### src/rtl/vreg_serial_seq.sv
// rtl/vreg_serial_seq.sv - moves one whole vector between the vector register
// file serial port and data memory (load: mem->vreg, store: vreg->mem).
module vreg_serial_seq #(
   parameter int DATA_W  = 16,
   parameter int MADDR_W = 16,
   parameter int NELEM   = 16
) (
   input  logic               clk_i,
   input  logic               rst_n_i,
   input  logic               start_i,
   input  logic               op_i,
   input  logic [2:0]         vaddr_i,
   input  logic [MADDR_W-1:0] mem_base_i,
   output logic               busy_o,
   output logic               done_o,
   output logic [2:0]         addr_o,
   output logic               wr_s_o,
   output logic               rd_s_o,
   output logic [DATA_W-1:0]  data_in_s_o,
   input  logic [DATA_W-1:0]  data_out_s_i,
   output logic [MADDR_W-1:0] mem_addr_o,
   output logic               mem_rd_o,
   output logic               mem_wr_o,
   output logic [DATA_W-1:0]  mem_wdata_o,
   input  logic [DATA_W-1:0]  mem_rdata_i
);

   localparam int CNT_W = $clog2(NELEM);

   typedef enum logic [2:0] {
      S_IDLE,
      S_SETUP,
      S_STREAM,
      S_DRAIN,
      S_DONE
   } state_e;

   state_e             state_q, state_d;
   logic               op_q, op_d;
   logic [2:0]         addr_q, addr_d;
   logic [MADDR_W-1:0] base_q, base_d;
   logic [CNT_W-1:0]   k_q, k_d;
   logic               lag_q, lag_d;
   logic [CNT_W-1:0]   lag_k_q, lag_k_d;
   logic [MADDR_W-1:0] mem_addr_q, mem_addr_d;
   logic               stream;

   always_ff @(posedge clk_i or negedge rst_n_i) begin
      if (!rst_n_i) begin
         state_q    <= S_IDLE;
         op_q       <= 1'b0;
         addr_q     <= '0;
         base_q     <= '0;
         k_q        <= '0;
         lag_q      <= 1'b0;
         lag_k_q    <= '0;
         mem_addr_q <= '0;
      end else begin
         state_q    <= state_d;
         op_q       <= op_d;
         addr_q     <= addr_d;
         base_q     <= base_d;
         k_q        <= k_d;
         lag_q      <= lag_d;
         lag_k_q    <= lag_k_d;
         mem_addr_q <= mem_addr_d;
      end
   end

   always_comb begin
      state_d = state_q;
      op_d    = op_q;
      addr_d  = addr_q;
      base_d  = base_q;
      k_d     = k_q;
      // The second side of the transfer trails the first by one cycle.
      lag_d   = (state_q == S_STREAM);
      lag_k_d = k_q;
      case (state_q)
         S_IDLE: begin
            if (start_i) begin
               op_d    = op_i;
               addr_d  = vaddr_i;
               base_d  = mem_base_i;
               state_d = S_SETUP;
            end
         end
         S_SETUP: begin
            k_d     = '0;
            state_d = S_STREAM;
         end
         S_STREAM: begin
            k_d = k_q + CNT_W'(1);
            if (k_q == CNT_W'(NELEM - 1)) state_d = S_DRAIN;
         end
         S_DRAIN: state_d = S_DONE;
         S_DONE:  state_d = S_IDLE;
         default: state_d = S_IDLE;
      endcase
   end

   always_comb begin
      stream   = (state_q == S_STREAM);
      mem_rd_o = stream & ~op_q;
      rd_s_o   = stream & op_q;
      wr_s_o   = lag_q & ~op_q;
      mem_wr_o = lag_q & op_q;
      // Address holds its last value whenever no memory strobe is active.
      mem_addr_o = mem_addr_q;
      if (mem_rd_o)      mem_addr_o = base_q + MADDR_W'(k_q);
      else if (mem_wr_o) mem_addr_o = base_q + MADDR_W'(lag_k_q);
      mem_addr_d = mem_addr_o;
   end

   assign busy_o      = (state_q != S_IDLE);
   assign done_o      = (state_q == S_DONE);
   assign addr_o      = addr_q;
   assign data_in_s_o = mem_rdata_i;
   assign mem_wdata_o = data_out_s_i;

endmodule

### config.mk
export PLATFORM = asap7
export DESIGN_NAME = vreg_serial_seq
export DESIGN_NICKNAME = d
export VERILOG_FILES = /design/src/rtl/vreg_serial_seq.sv
export SDC_FILE = /design/constraint.sdc
export NUM_CORES = 1
export LEC_CHECK = 0
export BUFFER_PORTS_ARGS = -buffer_cell BUFx4_ASAP7_75t_R
export CORE_UTILIZATION = 40
export CORNER = BC
export CTS_CLUSTER_DIAMETER = 10
export CTS_CLUSTER_SIZE = 8
export DETAILED_ROUTE_END_ITERATION = 10
export GPL_TIMING_DRIVEN = 0
export PLACE_DENSITY = 0.74
export SLEW_MARGIN = 20
export SYNTH_ARGS = -nofsm -noshare
export SYNTH_HDL_FRONTEND = slang
export SYNTH_SLANG_ARGS = --single-unit
### constraint.sdc
# times in ps, capacitances in fF
create_clock -name clk_i -period 370 [get_ports clk_i]
set_input_delay 55.5 -clock clk_i [delete_from_list [all_inputs] [get_ports clk_i]]
set_output_delay 55.5 -clock clk_i [all_outputs]
set_load 0.5 [all_outputs]
After elaboration in Yosys (flattened, before gate mapping)
Index checks and enable logic that the tools add are counted.

word-level totals
  output and inout bits = 57
  register bits after elaboration = 48
  word-level logic and storage cells = 34
  bits of input ports = 55

operators by class
  mux-type cells = 6
  add/sub/neg operators = 3
  equal/unequal tests = 7
  reduce and logical (&&, ||, !) cells = 5
  bitwise logic cells = 5

operators by type and width
  kind                                            number
  adder 16 x 4 -> 16 bit                          2
  two-way mux 16 bit                              2
  one-hot mux 3 bit (4 select lines)              1
  one-hot mux 4 bit (2 select lines)              1
  == test 3 x 2 -> 1 bit (second input constant)  2
  two-way mux 3 bit                               2
  adder 4 x 1 -> 4 bit (second input constant)    1
  AND 1 bit                                       4
  == test 4 bit (second input constant)           1
  AND reduction 2 bit                             2
  == test 3 x 1 -> 1 bit (second input constant)  1
  == test 3 bit (second input constant)           1
  zero test 3 bit                                 1
  nonzero test 3 bit                              1
  != test 2 x 1 -> 1 bit (second input constant)  1
  != test 2 bit (second input constant)           1
  nonzero test 2 bit                              1
  inverter 1 bit                                  1

Depth between registers and ports, before layout
Gate-level depths: netlist (run 1).

  word-level depth = 3
  mapped depth = 9
  mapped depth without buffers = 9

Least setup slack after synthesis (run 1)
Ideal clock, no wire load.

  path type = register to output
  start point = reg base_q[0]
  end point = out mem_addr_o[10]
  arrival = 238.7 ps
  path slack = 75.8 ps
  stages on the path, launching flop included = 9
  buffers on the path = 0
  cells stage by stage = DFFASRHQNx1 -> OR2x2 -> INVx1 -> FAx1 -> OA22x2 -> AO221x2 -> OR5x1 -> XOR2x2 -> AO221x1

between the ends
  word-level cells in the longest chain between the ends = 3
  elaborated cells between the ends (all ways) = 4
  those cells by class = add/sub (2); mux (2)

RTL lines
  element                 RTL line  source
  start, declared         41        logic [MADDR_W-1:0] base_q, base_d;
  start signal, assigned  62        base_q <= base_d;
  adder 16 x 4 -> 16 bit  111       else if (mem_wr_o) mem_addr_o = base_q + MADDR_W'(lag_k_q);
  two-way mux 16 bit      111
  two-way mux 16 bit (*)  110       if (mem_rd_o) mem_addr_o = base_q + MADDR_W'(k_q);
  end, declared           21        output logic [MADDR_W-1:0] mem_addr_o,

Every way passes the cells marked *; elsewhere a longest branch is shown, timed or not.

Final worst setup path (run 1)
  start point = reg lag_k_q[0]
  end point = out mem_addr_o[8]

between the ends
  word-level cells in the longest chain between the ends = 3

RTL lines
  element                 RTL line  source
  start, declared         44        logic [CNT_W-1:0] lag_k_q, lag_k_d;
  start signal, assigned  65        lag_k_q <= lag_k_d;
  adder 16 x 4 -> 16 bit  111
  two-way mux 16 bit      111
  two-way mux 16 bit      110

Every way passes these cells.

==> results.yml, run 1 <==
routing:
  dr.pass1.iters: 4
  avgViaCountPerCell: 6.16
  wl_m3_um: 399
  drc: 0
  routed_wl_um: 897
  first_iter_violations: 166
  ant_nets: 0
  num_vias: 3301
  wl_per_cell_um: 1.67
  wl_m4_um: 91
  wl_m2_um: 345
layout:
  diodes: 0
  final_util_pct: 54.2
  num-nets-final: 517
  syn2layout_area_growth_pct: 32.2
  drive_above_1_share_pct: 43.5
  fillers: 580
timing:
  fin_skew_ps: 5.13
  hold_viol: 0
  max_freq_mhz: 2780
  slew_violations: 0
  tightest_slew_ps: 107
  min_period_over_period_pct: 97.4
  period_needed_ps: 360
  setup_viol: 0
  grt_setup_unrepaired: "true"
  fin_tns_setup_ps: 0
  setup_slack_ps: 9.69
  relSlewSlack_pct: 66.4
power_and_ir_drop:
  irDropWorstVdd_mv: 5.46
  p_int_uw: 801
  leakagePower_uw: 0.0299
  clkPwrFrac_pct: 8.0
  power_density_mw_per_mm2: 22500
  seqPwrFrac_pct: 30.9
  p_switching_uw: 496
  switching_share_pct: 38.2
  power.share.combinational_pct: 61.1
grt:
  grt_max_degree: 49
  gr-usage-all-layers_pct: 7.14
  grt_pass1_wl_mm: 1.44
  grt_pass1_vias: 3173
  grt_overflow: 0
setup_path:
  cp-end-kind: "primary output"
  start_kind: "flop"
  slowest_stage: "DFFASRHQNx1"
  critPathMaxFanout: 9
  path_class: "flop to primary output"
  slowest_delay_ps: 48
  critPathArrivalTime_ps: 305
  crit_chain: "OR2x2 > INVx1 > FAx1 > OA22x2 > AO221x2 > BUFx6f > OR4x1 > OA211x2 > OAI22x1 > BUFx4"
  required_ps: 315
floorplan:
  die_area_um2: 155
  die_w_um: 12.4
  coreArea_um2: 106
  die_h_um: 12.4
  io_pins: 112
  start_util_pct: 41.0
  rows: 38
cts:
  cts_sinks: 48
  htree_num_levels: 2
  clockBufferDepth: 2
  cts-root-buf: "BUFx2"
  clk_pin_slew_ps: 33
  cts_resized: 0
  insertion_delay_ps: 43
  cts_buffers: 5
  cts_tree: "done"
job:
  cap_violations: 0
synthesis:
  synth-seq-cells: 48
  synth_top_area_share_pct: 41.7
  ys_warn_count: 1
  yosysSeqAreaShare_pct: 41.7
  synth.area.top_cells: "DFFASRHQNx1 42%, BUFx2 7.0%, AO21x1 5.8%, NOR2x1 5.0%, INVx1 3.6%"
  syn_area_per_cell_um2: 0.138
  ys_types: 36
  synth-async-reset-ratio_pct: 100
  synth_common_cells: "48 x DFFASRHQNx1, 42 x BUFx2, 36 x INVx1"
  synth_top_cell_by_area: "DFFASRHQNx1"
  synth_cells: 316
  synth.most_common_cell: "DFFASRHQNx1"
  synthesis.area_um2: 43.6
  synth_flop_cell: "DFFASRHQNx1"
worst_hold_path:
  hp-class: "input port to async pin"
run_status:
  outcome: "finished, final reports clean"
place:
  port_buffers: 79
  routabilityCongestion: 0.560
  pre_cts_slack_ps: 42.4
  dp_hpwl_um: 715
==> timing repair <==
action | CTS | global route
endpoints found under the setup margin | 6 | 7
setup buffers | 3 | 8
pin swaps | 0 | 2
hold buffers | 0 | 0
==> sequential cells by signal, indices dropped and copies added (netlist names) <==
register	count
base_q	16
mem_addr_q	16
k_q	4
lag_k_q	4
addr_o	3
state_q	3
lag_q	1
op_q	1
==> cell usage in the layout, fill, tap and decap left out, types with 3 or more instances in the layout <==
master,instances
AO32x1,3
AOI221x1,5
OR2x2,6
OR3x1,12
NOR2x1,25
OR5x1,4
MAJx2,6
BUFx4f,4
BUFx3,13
TIEHIx1,48
OAI21x1,6
AO21x1,29
AO221x1,5
BUFx4,79
AND3x1,11
OR4x1,6
FAx1,3
OAI22x1,5
NAND2x1,8
BUFx6f,4
XNOR2x2,6
OA211x2,3
OA21x2,15
DFFASRHQNx1,48
INVx1,36
XOR2x2,3
AND2x2,7
BUFx2,46
==> final cells by class <==
cell class                      count  area, um2  share of cell area [%]
Timing Repair Buffer               90       9.08                    15.8
Multi-Input combinational cell    179       19.6                    33.9
Clock inverter                      2      0.204                   0.354
Tap cell                           76       2.22                    3.85
Sequential cell                    48       18.2                    31.6
Buffer                             51       4.16                    7.21
Clock buffer                        6      0.539                   0.936
Inverter                           36       1.57                    2.73
Tie cell                           48       2.10                    3.64
==> cells by family after synthesis <==
logic type	share of synthesized area (%)
compound gates	20.8
xor+xnor	3.31
fa+ha+maj	3.21
buf+inv	13.3
flops	41.7
other cells	0.100
simple gates	17.6
==> through the flow <==
stage | area (um2) | hold slack [ps] | power (uW) | std cells
after CTS | 56.9 | 24.4 | 1280 | 529
after floorplan | 45.7 | 35.4 | 957 | 363
after detailed placement | 55.9 | 36.4 | 1170 | 518
final | 57.6 | 18.6 | 1300 | 536
after global placement | 55.9 | 37.2 | 1170 | 518
after global routing | 57.6 | 22.4 | 1350 | 536
==> power groups by stage <==
stage / combinational, uW / sequential, uW / clock (uW)
floorplan: 558 / 399 / 0
global placement: 755 / 410 / 0
detailed placement: 761 / 412 / 0
CTS: 775 / 403 / 105
global route: 831 / 408 / 112
finish: 792 / 401 / 104
==> routing by layer <==
metal | share of wire (%) | track usage [%]
M4 | 10 | 2.87
M5 | 6.8 | 2.72
M7 | 0 | 0
M2 | 38 | 16.5
M6 | 0 | 0
M3 | 44 | 13.2
==> worst paths after layout <==
path	startpoint	to	slack [ps]	cells past startpoint
max	lag_k_q[0]$_DFF_PN0_	mem_addr_o[8]	10	10
min	rst_n_i	mem_addr_q[14]$_DFF_PN0_	19	1
max reg2reg	lag_k_q[0]$_DFF_PN0_	mem_addr_q[10]$_DFF_PN0_	114	8
min reg2reg	mem_addr_q[0]$_DFF_PN0_	mem_addr_q[0]$_DFF_PN0_	37	1
max in group asynchronous	rst_n_i	base_q[15]$_DFFE_PN0P_	317	1
min in group clk_i	vaddr_i[1]	addr_o[1]$_DFFE_PN0P_	26	2
==> critical path: cells and delay by family, from the launching register on <==
family | cells | cell delay (ps)
AO/OA/AOI/OAI | 4 | 92
adder cells (fa/ha/maj) | 1 | 24
AND/OR/NAND/NOR | 2 | 47
flip-flops | 1 | 48
buffers and inverters | 3 | 50
No activity file was read; power rests on OpenSTA's default activity.
==> run 2, diff against run 1 <==
--- a/config.mk
+++ b/config.mk
@@ -12,6 +12,7 @@
 export CTS_CLUSTER_SIZE = 8
 export DETAILED_ROUTE_END_ITERATION = 10
 export GPL_TIMING_DRIVEN = 0
+export MAX_ROUTING_LAYER = M5
 export PLACE_DENSITY = 0.74
 export SLEW_MARGIN = 20
 export SYNTH_ARGS = -nofsm -noshare
==> run 2 against run 1 <==
- maximum frequency grew 0.14%
- sequential share of layout area down 0.056 points
- hold slack got worse by 0.91 ps
- critical endpoint unchanged
- clock power about the same
- sequential power barely moved
- global-route usage up 2.2 points
- flip-flop and latch count unchanged
- first-iteration DRC count is 1.2% higher
- critical path type unchanged
- largest cell class unchanged
- non-clock buffer count up 2
- via count shrank 0.12%
==> results.yml, run 2 (synthesized netlist as in run 1, its figures left out) <==
routing:
  wl_per_cell_um: 1.67
  num_vias: 3297
  first_iter_violations: 168
  avgViaCountPerCell: 6.13
  wl_m2_um: 363
  routed_wl_um: 900
  wl_m3_um: 400
  drc: 0
  dr.pass1.iters: 4
  wl_m4_um: 72
  ant_nets: 0
grt:
  grt_pass1_vias: 3154
  grt_pass1_wl_mm: 1.45
  grt_max_degree: 49
  grt_overflow: 0
  gr-usage-all-layers_pct: 9.34
floorplan:
  die_w_um: 12.4
  io_pins: 112
  coreArea_um2: 106
  rows: 38
  die_h_um: 12.4
  start_util_pct: 41.0
  die_area_um2: 155
place:
  dp_hpwl_um: 715
  dpl_cell_area_um2: 55.9
  port_buffers: 79
  pre_cts_slack_ps: 42.3
  routabilityCongestion: 0.591
cts:
  cts_hold_buf: 0
  cts_buffers: 5
  cts_tree: "done"
  cts_sinks: 48
  clockBufferDepth: 2
  clk_pin_slew_ps: 36
  insertion_delay_ps: 43
  cts_resized: 0
  cts-root-buf: "BUFx2"
  htree_num_levels: 2
layout:
  final_area_um2: 57.7
  final_common_cell: "BUFx4"
  fillers: 579
  syn2layout_area_growth_pct: 32.4
  top_regs: "base_q x16, mem_addr_q x16"
  num-nets-final: 519
  drive_above_1_share_pct: 43.7
  layout_common_cells: "79 x BUFx4, 48 x DFFASRHQNx1, 48 x TIEHIx1"
  diodes: 0
timing:
  fin_tns_setup_ps: 0
  relSlewSlack_pct: 64.7
  grt_setup_unrepaired: "false"
  setup_slack_ps: 10.2
  tightest_slew_ps: 113
  hold_viol: 0
  min_period_over_period_pct: 97.2
  period_needed_ps: 360
  slew_violations: 0
  fin_skew_ps: 5.34
  max_freq_mhz: 2780
  setup_viol: 0
worst_hold_path:
  hp-class: "input port to async pin"
setup_path:
  critPathArrivalTime_ps: 304
  cp-end-kind: "primary output"
  path_class: "flop to primary output"
  critPathMaxFanout: 5
  start_kind: "flop"
  required_ps: 315
power_and_ir_drop:
  irDropWorstVdd_mv: 5.48
  power_density_mw_per_mm2: 22500
  totalPowerFinal_uw: 1300
  leakagePower_uw: 0.0301
job:
  cap_violations: 0
run_status:
  outcome: "finished, final reports clean"
run 2: cell type report:
cell class,instances,area [um2],area share (%)
multi-input cells,179,19.6,33.9
flip-flops and latches,48,18.2,31.5
clock buffers,6,0.539,0.934
well taps,76,2.22,3.84
repair buffers,92,9.19,15.9
tie cells,48,2.10,3.64
inverters,36,1.57,2.73
plain buffers,51,4.16,7.20
clock inverters,2,0.204,0.354
run 2: timing repair:
| action | in CTS | in global routing |
|---|---|---|
| setup buffers | 3 | 9 |
| pin swaps | 0 | 3 |
| setup endpoints to repair | 6 | 7 |
| gates cloned | 0 | 1 |
run 2: stage by stage:
stage / std cells / hold WS (ps) / util (%)
floorplan: 363 / 35.4 / -
global placement: 518 / 37.2 / 52.6
detailed placement: 518 / 36.4 / 52.6
CTS: 529 / 24.4 / 53.5
global route: 538 / 22.4 / 54.3
finish: 538 / 17.7 / 54.3
run 2: power by group:
| part | total, uW | internal, uW | switching, uW |
|---|---|---|---|
| Sequential | 400 | 319 | 81.1 |
| Combinational | 792 | 446 | 346 |
| Clock | 104 | 35.8 | 68.3 |
| Total | 1300 | 801 | 496 |
run 2: path summary, 6_finish.rpt:
kind / startpoint / endpoint / slack [ps] / depth (start not counted)
max in group asynchronous: rst_n_i / addr_o[2]$_DFFE_PN0P_ / 315 / 1
min in group clk_i: mem_base_i[0] / base_q[0]$_DFFE_PN0P_ / 26 / 2
hold / removal: rst_n_i / mem_addr_q[14]$_DFF_PN0_ / 18 / 1
hold reg to reg: mem_addr_q[0]$_DFF_PN0_ / mem_addr_q[0]$_DFF_PN0_ / 37 / 1
setup / recovery: base_q[0]$_DFFE_PN0P_ / mem_addr_o[8] / 10 / 10
setup reg to reg: base_q[0]$_DFFE_PN0P_ / mem_addr_q[8]$_DFF_PN0_ / 115 / 9
run 2: layer usage:
layer,track usage (%),up-vias,part of all wire [%]
M3,13.1,226,44
M7,-,-,0
M5,2.86,0,7.1
M6,-,0,0
M1,-,1269,-
M4,2.16,74,8.0
M2,17.2,1728,40
run 2: critical path: stages, from the launching register on:
cell and delay [ps]:
DFFASRHQNx1 48, OR2x2 21, INVx1 10, FAx1 24, OA22x2 23, AO221x2 30
BUFx6f 17, OR4x1 25, OA211x2 26, OAI22x1 13, BUFx4 21
==> run 3, diff against run 2 <==
==> constraint.sdc (replaced) <==
# times in ps, capacitances in fF
create_clock -name clk_i -period 390 [get_ports clk_i]
set_input_delay 58.5 -clock clk_i [delete_from_list [all_inputs] [get_ports clk_i]]
set_output_delay 58.5 -clock clk_i [all_outputs]
set_load 0.5 [all_outputs]
==> run 3 against run 2 <==
- critical path depth stayed put
- highest routed layer unchanged
- largest cell class unchanged
- critical endpoint unchanged
- sequential power is 4% lower
- first-iteration DRC count is 14% lower
==> results.yml, run 3 (synthesized netlist as in run 1, its figures left out) <==
grt:
  gr-usage-all-layers_pct: 9.27
  grt_pass1_wl_mm: 1.44
  grt_pass1_vias: 3134
  grt_max_degree: 49
  grt_overflow: 0
job:
  cap_violations: 0
worst_hold_path:
  hp-class: "input port to async pin"
timing:
  tightest_slew_ps: 115
  slew_violations: 0
  fin_skew_ps: 5.15
  min_period_over_period_pct: 95.5
  max_freq_mhz: 2680
  setup_viol: 0
  setup_slack_ps: 17.4
  grt_setup_unrepaired: "false"
  fin_tns_setup_ps: 0
  relSlewSlack_pct: 64.0
  period_needed_ps: 373
  hold_viol: 0
floorplan:
  start_util_pct: 41.0
  die_h_um: 12.4
  die_w_um: 12.4
  rows: 38
  die_area_um2: 155
  io_pins: 112
  coreArea_um2: 106
cts:
  cts_resized: 0
  cts-root-buf: "BUFx2"
  cts_buffers: 5
  cts_tree: "done"
  htree_num_levels: 2
  cts_sinks: 48
  clockBufferDepth: 2
  cts_hold_buf: 0
  clk_pin_slew_ps: 35
  insertion_delay_ps: 43
routing:
  wl_m2_um: 356
  num_vias: 3261
  first_iter_violations: 145
  dr.pass1.iters: 3
  wl_m4_um: 70
  avgViaCountPerCell: 6.15
  wl_per_cell_um: 1.66
  ant_nets: 0
  drc: 0
  routed_wl_um: 882
  wl_m3_um: 390
layout:
  layout_common_cells: "79 x BUFx4, 48 x DFFASRHQNx1, 48 x TIEHIx1"
  final_common_cell: "BUFx4"
  syn2layout_area_growth_pct: 30.8
  top_regs: "base_q x16, mem_addr_q x16"
  drive_above_1_share_pct: 42.7
  fillers: 572
  diodes: 0
  num-nets-final: 511
setup_path:
  crit_chain: "OR2x2 > INVx1 > FAx1 > OA22x2 > AO221x2 > BUFx6f > OR4x1 > OA211x2 > OAI22x1 > BUFx4"
  start_kind: "flop"
  cp-end-kind: "primary output"
  critPathBufInv: 3
  critPathArrivalTime_ps: 314
  crit_family: "compound AO/OA/AOI/OAI gates"
  slowest_stage: "DFFASRHQNx1"
  path_class: "flop to primary output"
  critPathMaxFanout: 10
  slowest_delay_ps: 51
  required_ps: 332
  rrSetupSlack_ps: 124
place:
  pre_cts_slack_ps: 59.3
  routabilityCongestion: 0.591
  dp_hpwl_um: 715
  port_buffers: 79
power_and_ir_drop:
  leakagePower_uw: 0.0292
  power_density_mw_per_mm2: 21300
  irDropWorstVdd_mv: 5.08
run_status:
  outcome: "finished, final reports clean"
## run 3: power breakdown
part | switching [uW] | total, uW | internal, uW
Sequential | 79.7 | 383 | 303
Combinational | 322 | 732 | 410
Clock | 64.7 | 98.7 | 34.0
## run 3: cell type report
type,instances,area [um2],share of cell area [%]
Timing Repair Buffer,83,8.41,14.7
Inverter,36,1.57,2.76
Clock inverter,2,0.204,0.358
Tap cell,76,2.22,3.89
Tie cell,48,2.10,3.68
Multi-Input combinational cell,179,19.6,34.3
Buffer,52,4.23,7.41
Sequential cell,48,18.2,31.9
Clock buffer,6,0.539,0.946
## run 3: per-layer routing
layer | track usage [%] | vias to the layer above | share of wire [%]
M7 | - | - | 0
M6 | - | 0 | 0
M2 | 17.1 | 1713 | 40
M4 | 2.16 | 71 | 7.9
M3 | 13.0 | 224 | 44
M1 | - | 1253 | -
M5 | 2.86 | 0 | 7.4
## run 3: path summary, 6_finish.rpt
path                                              start                  endpoint  depth (start not counted)
min in group clk_i                           vaddr_i[1]     addr_o[1]$_DFFE_PN0P_                          2
worst min register to register  mem_addr_q[0]$_DFF_PN0_   mem_addr_q[0]$_DFF_PN0_                          1
worst max-delay path              base_q[0]$_DFFE_PN0P_             mem_addr_o[8]                         10
worst max register to register    base_q[0]$_DFFE_PN0P_   mem_addr_q[9]$_DFF_PN0_                          9
worst min-delay path                            rst_n_i  mem_addr_q[14]$_DFF_PN0_                          1
max in group asynchronous                       rst_n_i     addr_o[2]$_DFFE_PN0P_                          1
## run 3: metrics by stage
| stage | util, % | total power, uW | hold WS (ps) | instance area, um2 | std cells |
|---|---|---|---|---|---|
| after CTS | 53.3 | 1210 | 27.4 | 56.7 | 526 |
| after floorplan | - | 908 | 35.4 | 45.7 | 363 |
| after detailed placement | 52.6 | 1110 | 36.4 | 55.9 | 518 |
| final | 53.6 | 1210 | 20.3 | 57.0 | 530 |
| after global routing | 53.6 | 1260 | 25.4 | 57.0 | 530 |
| after global placement | 52.6 | 1110 | 37.2 | 55.9 | 518 |
## run 3: timing repair
item / in CTS / in global routing
endpoints found under the setup margin: 0 / 4
setup buffers: 0 / 4
endpoints found under the hold margin: 0 / 0
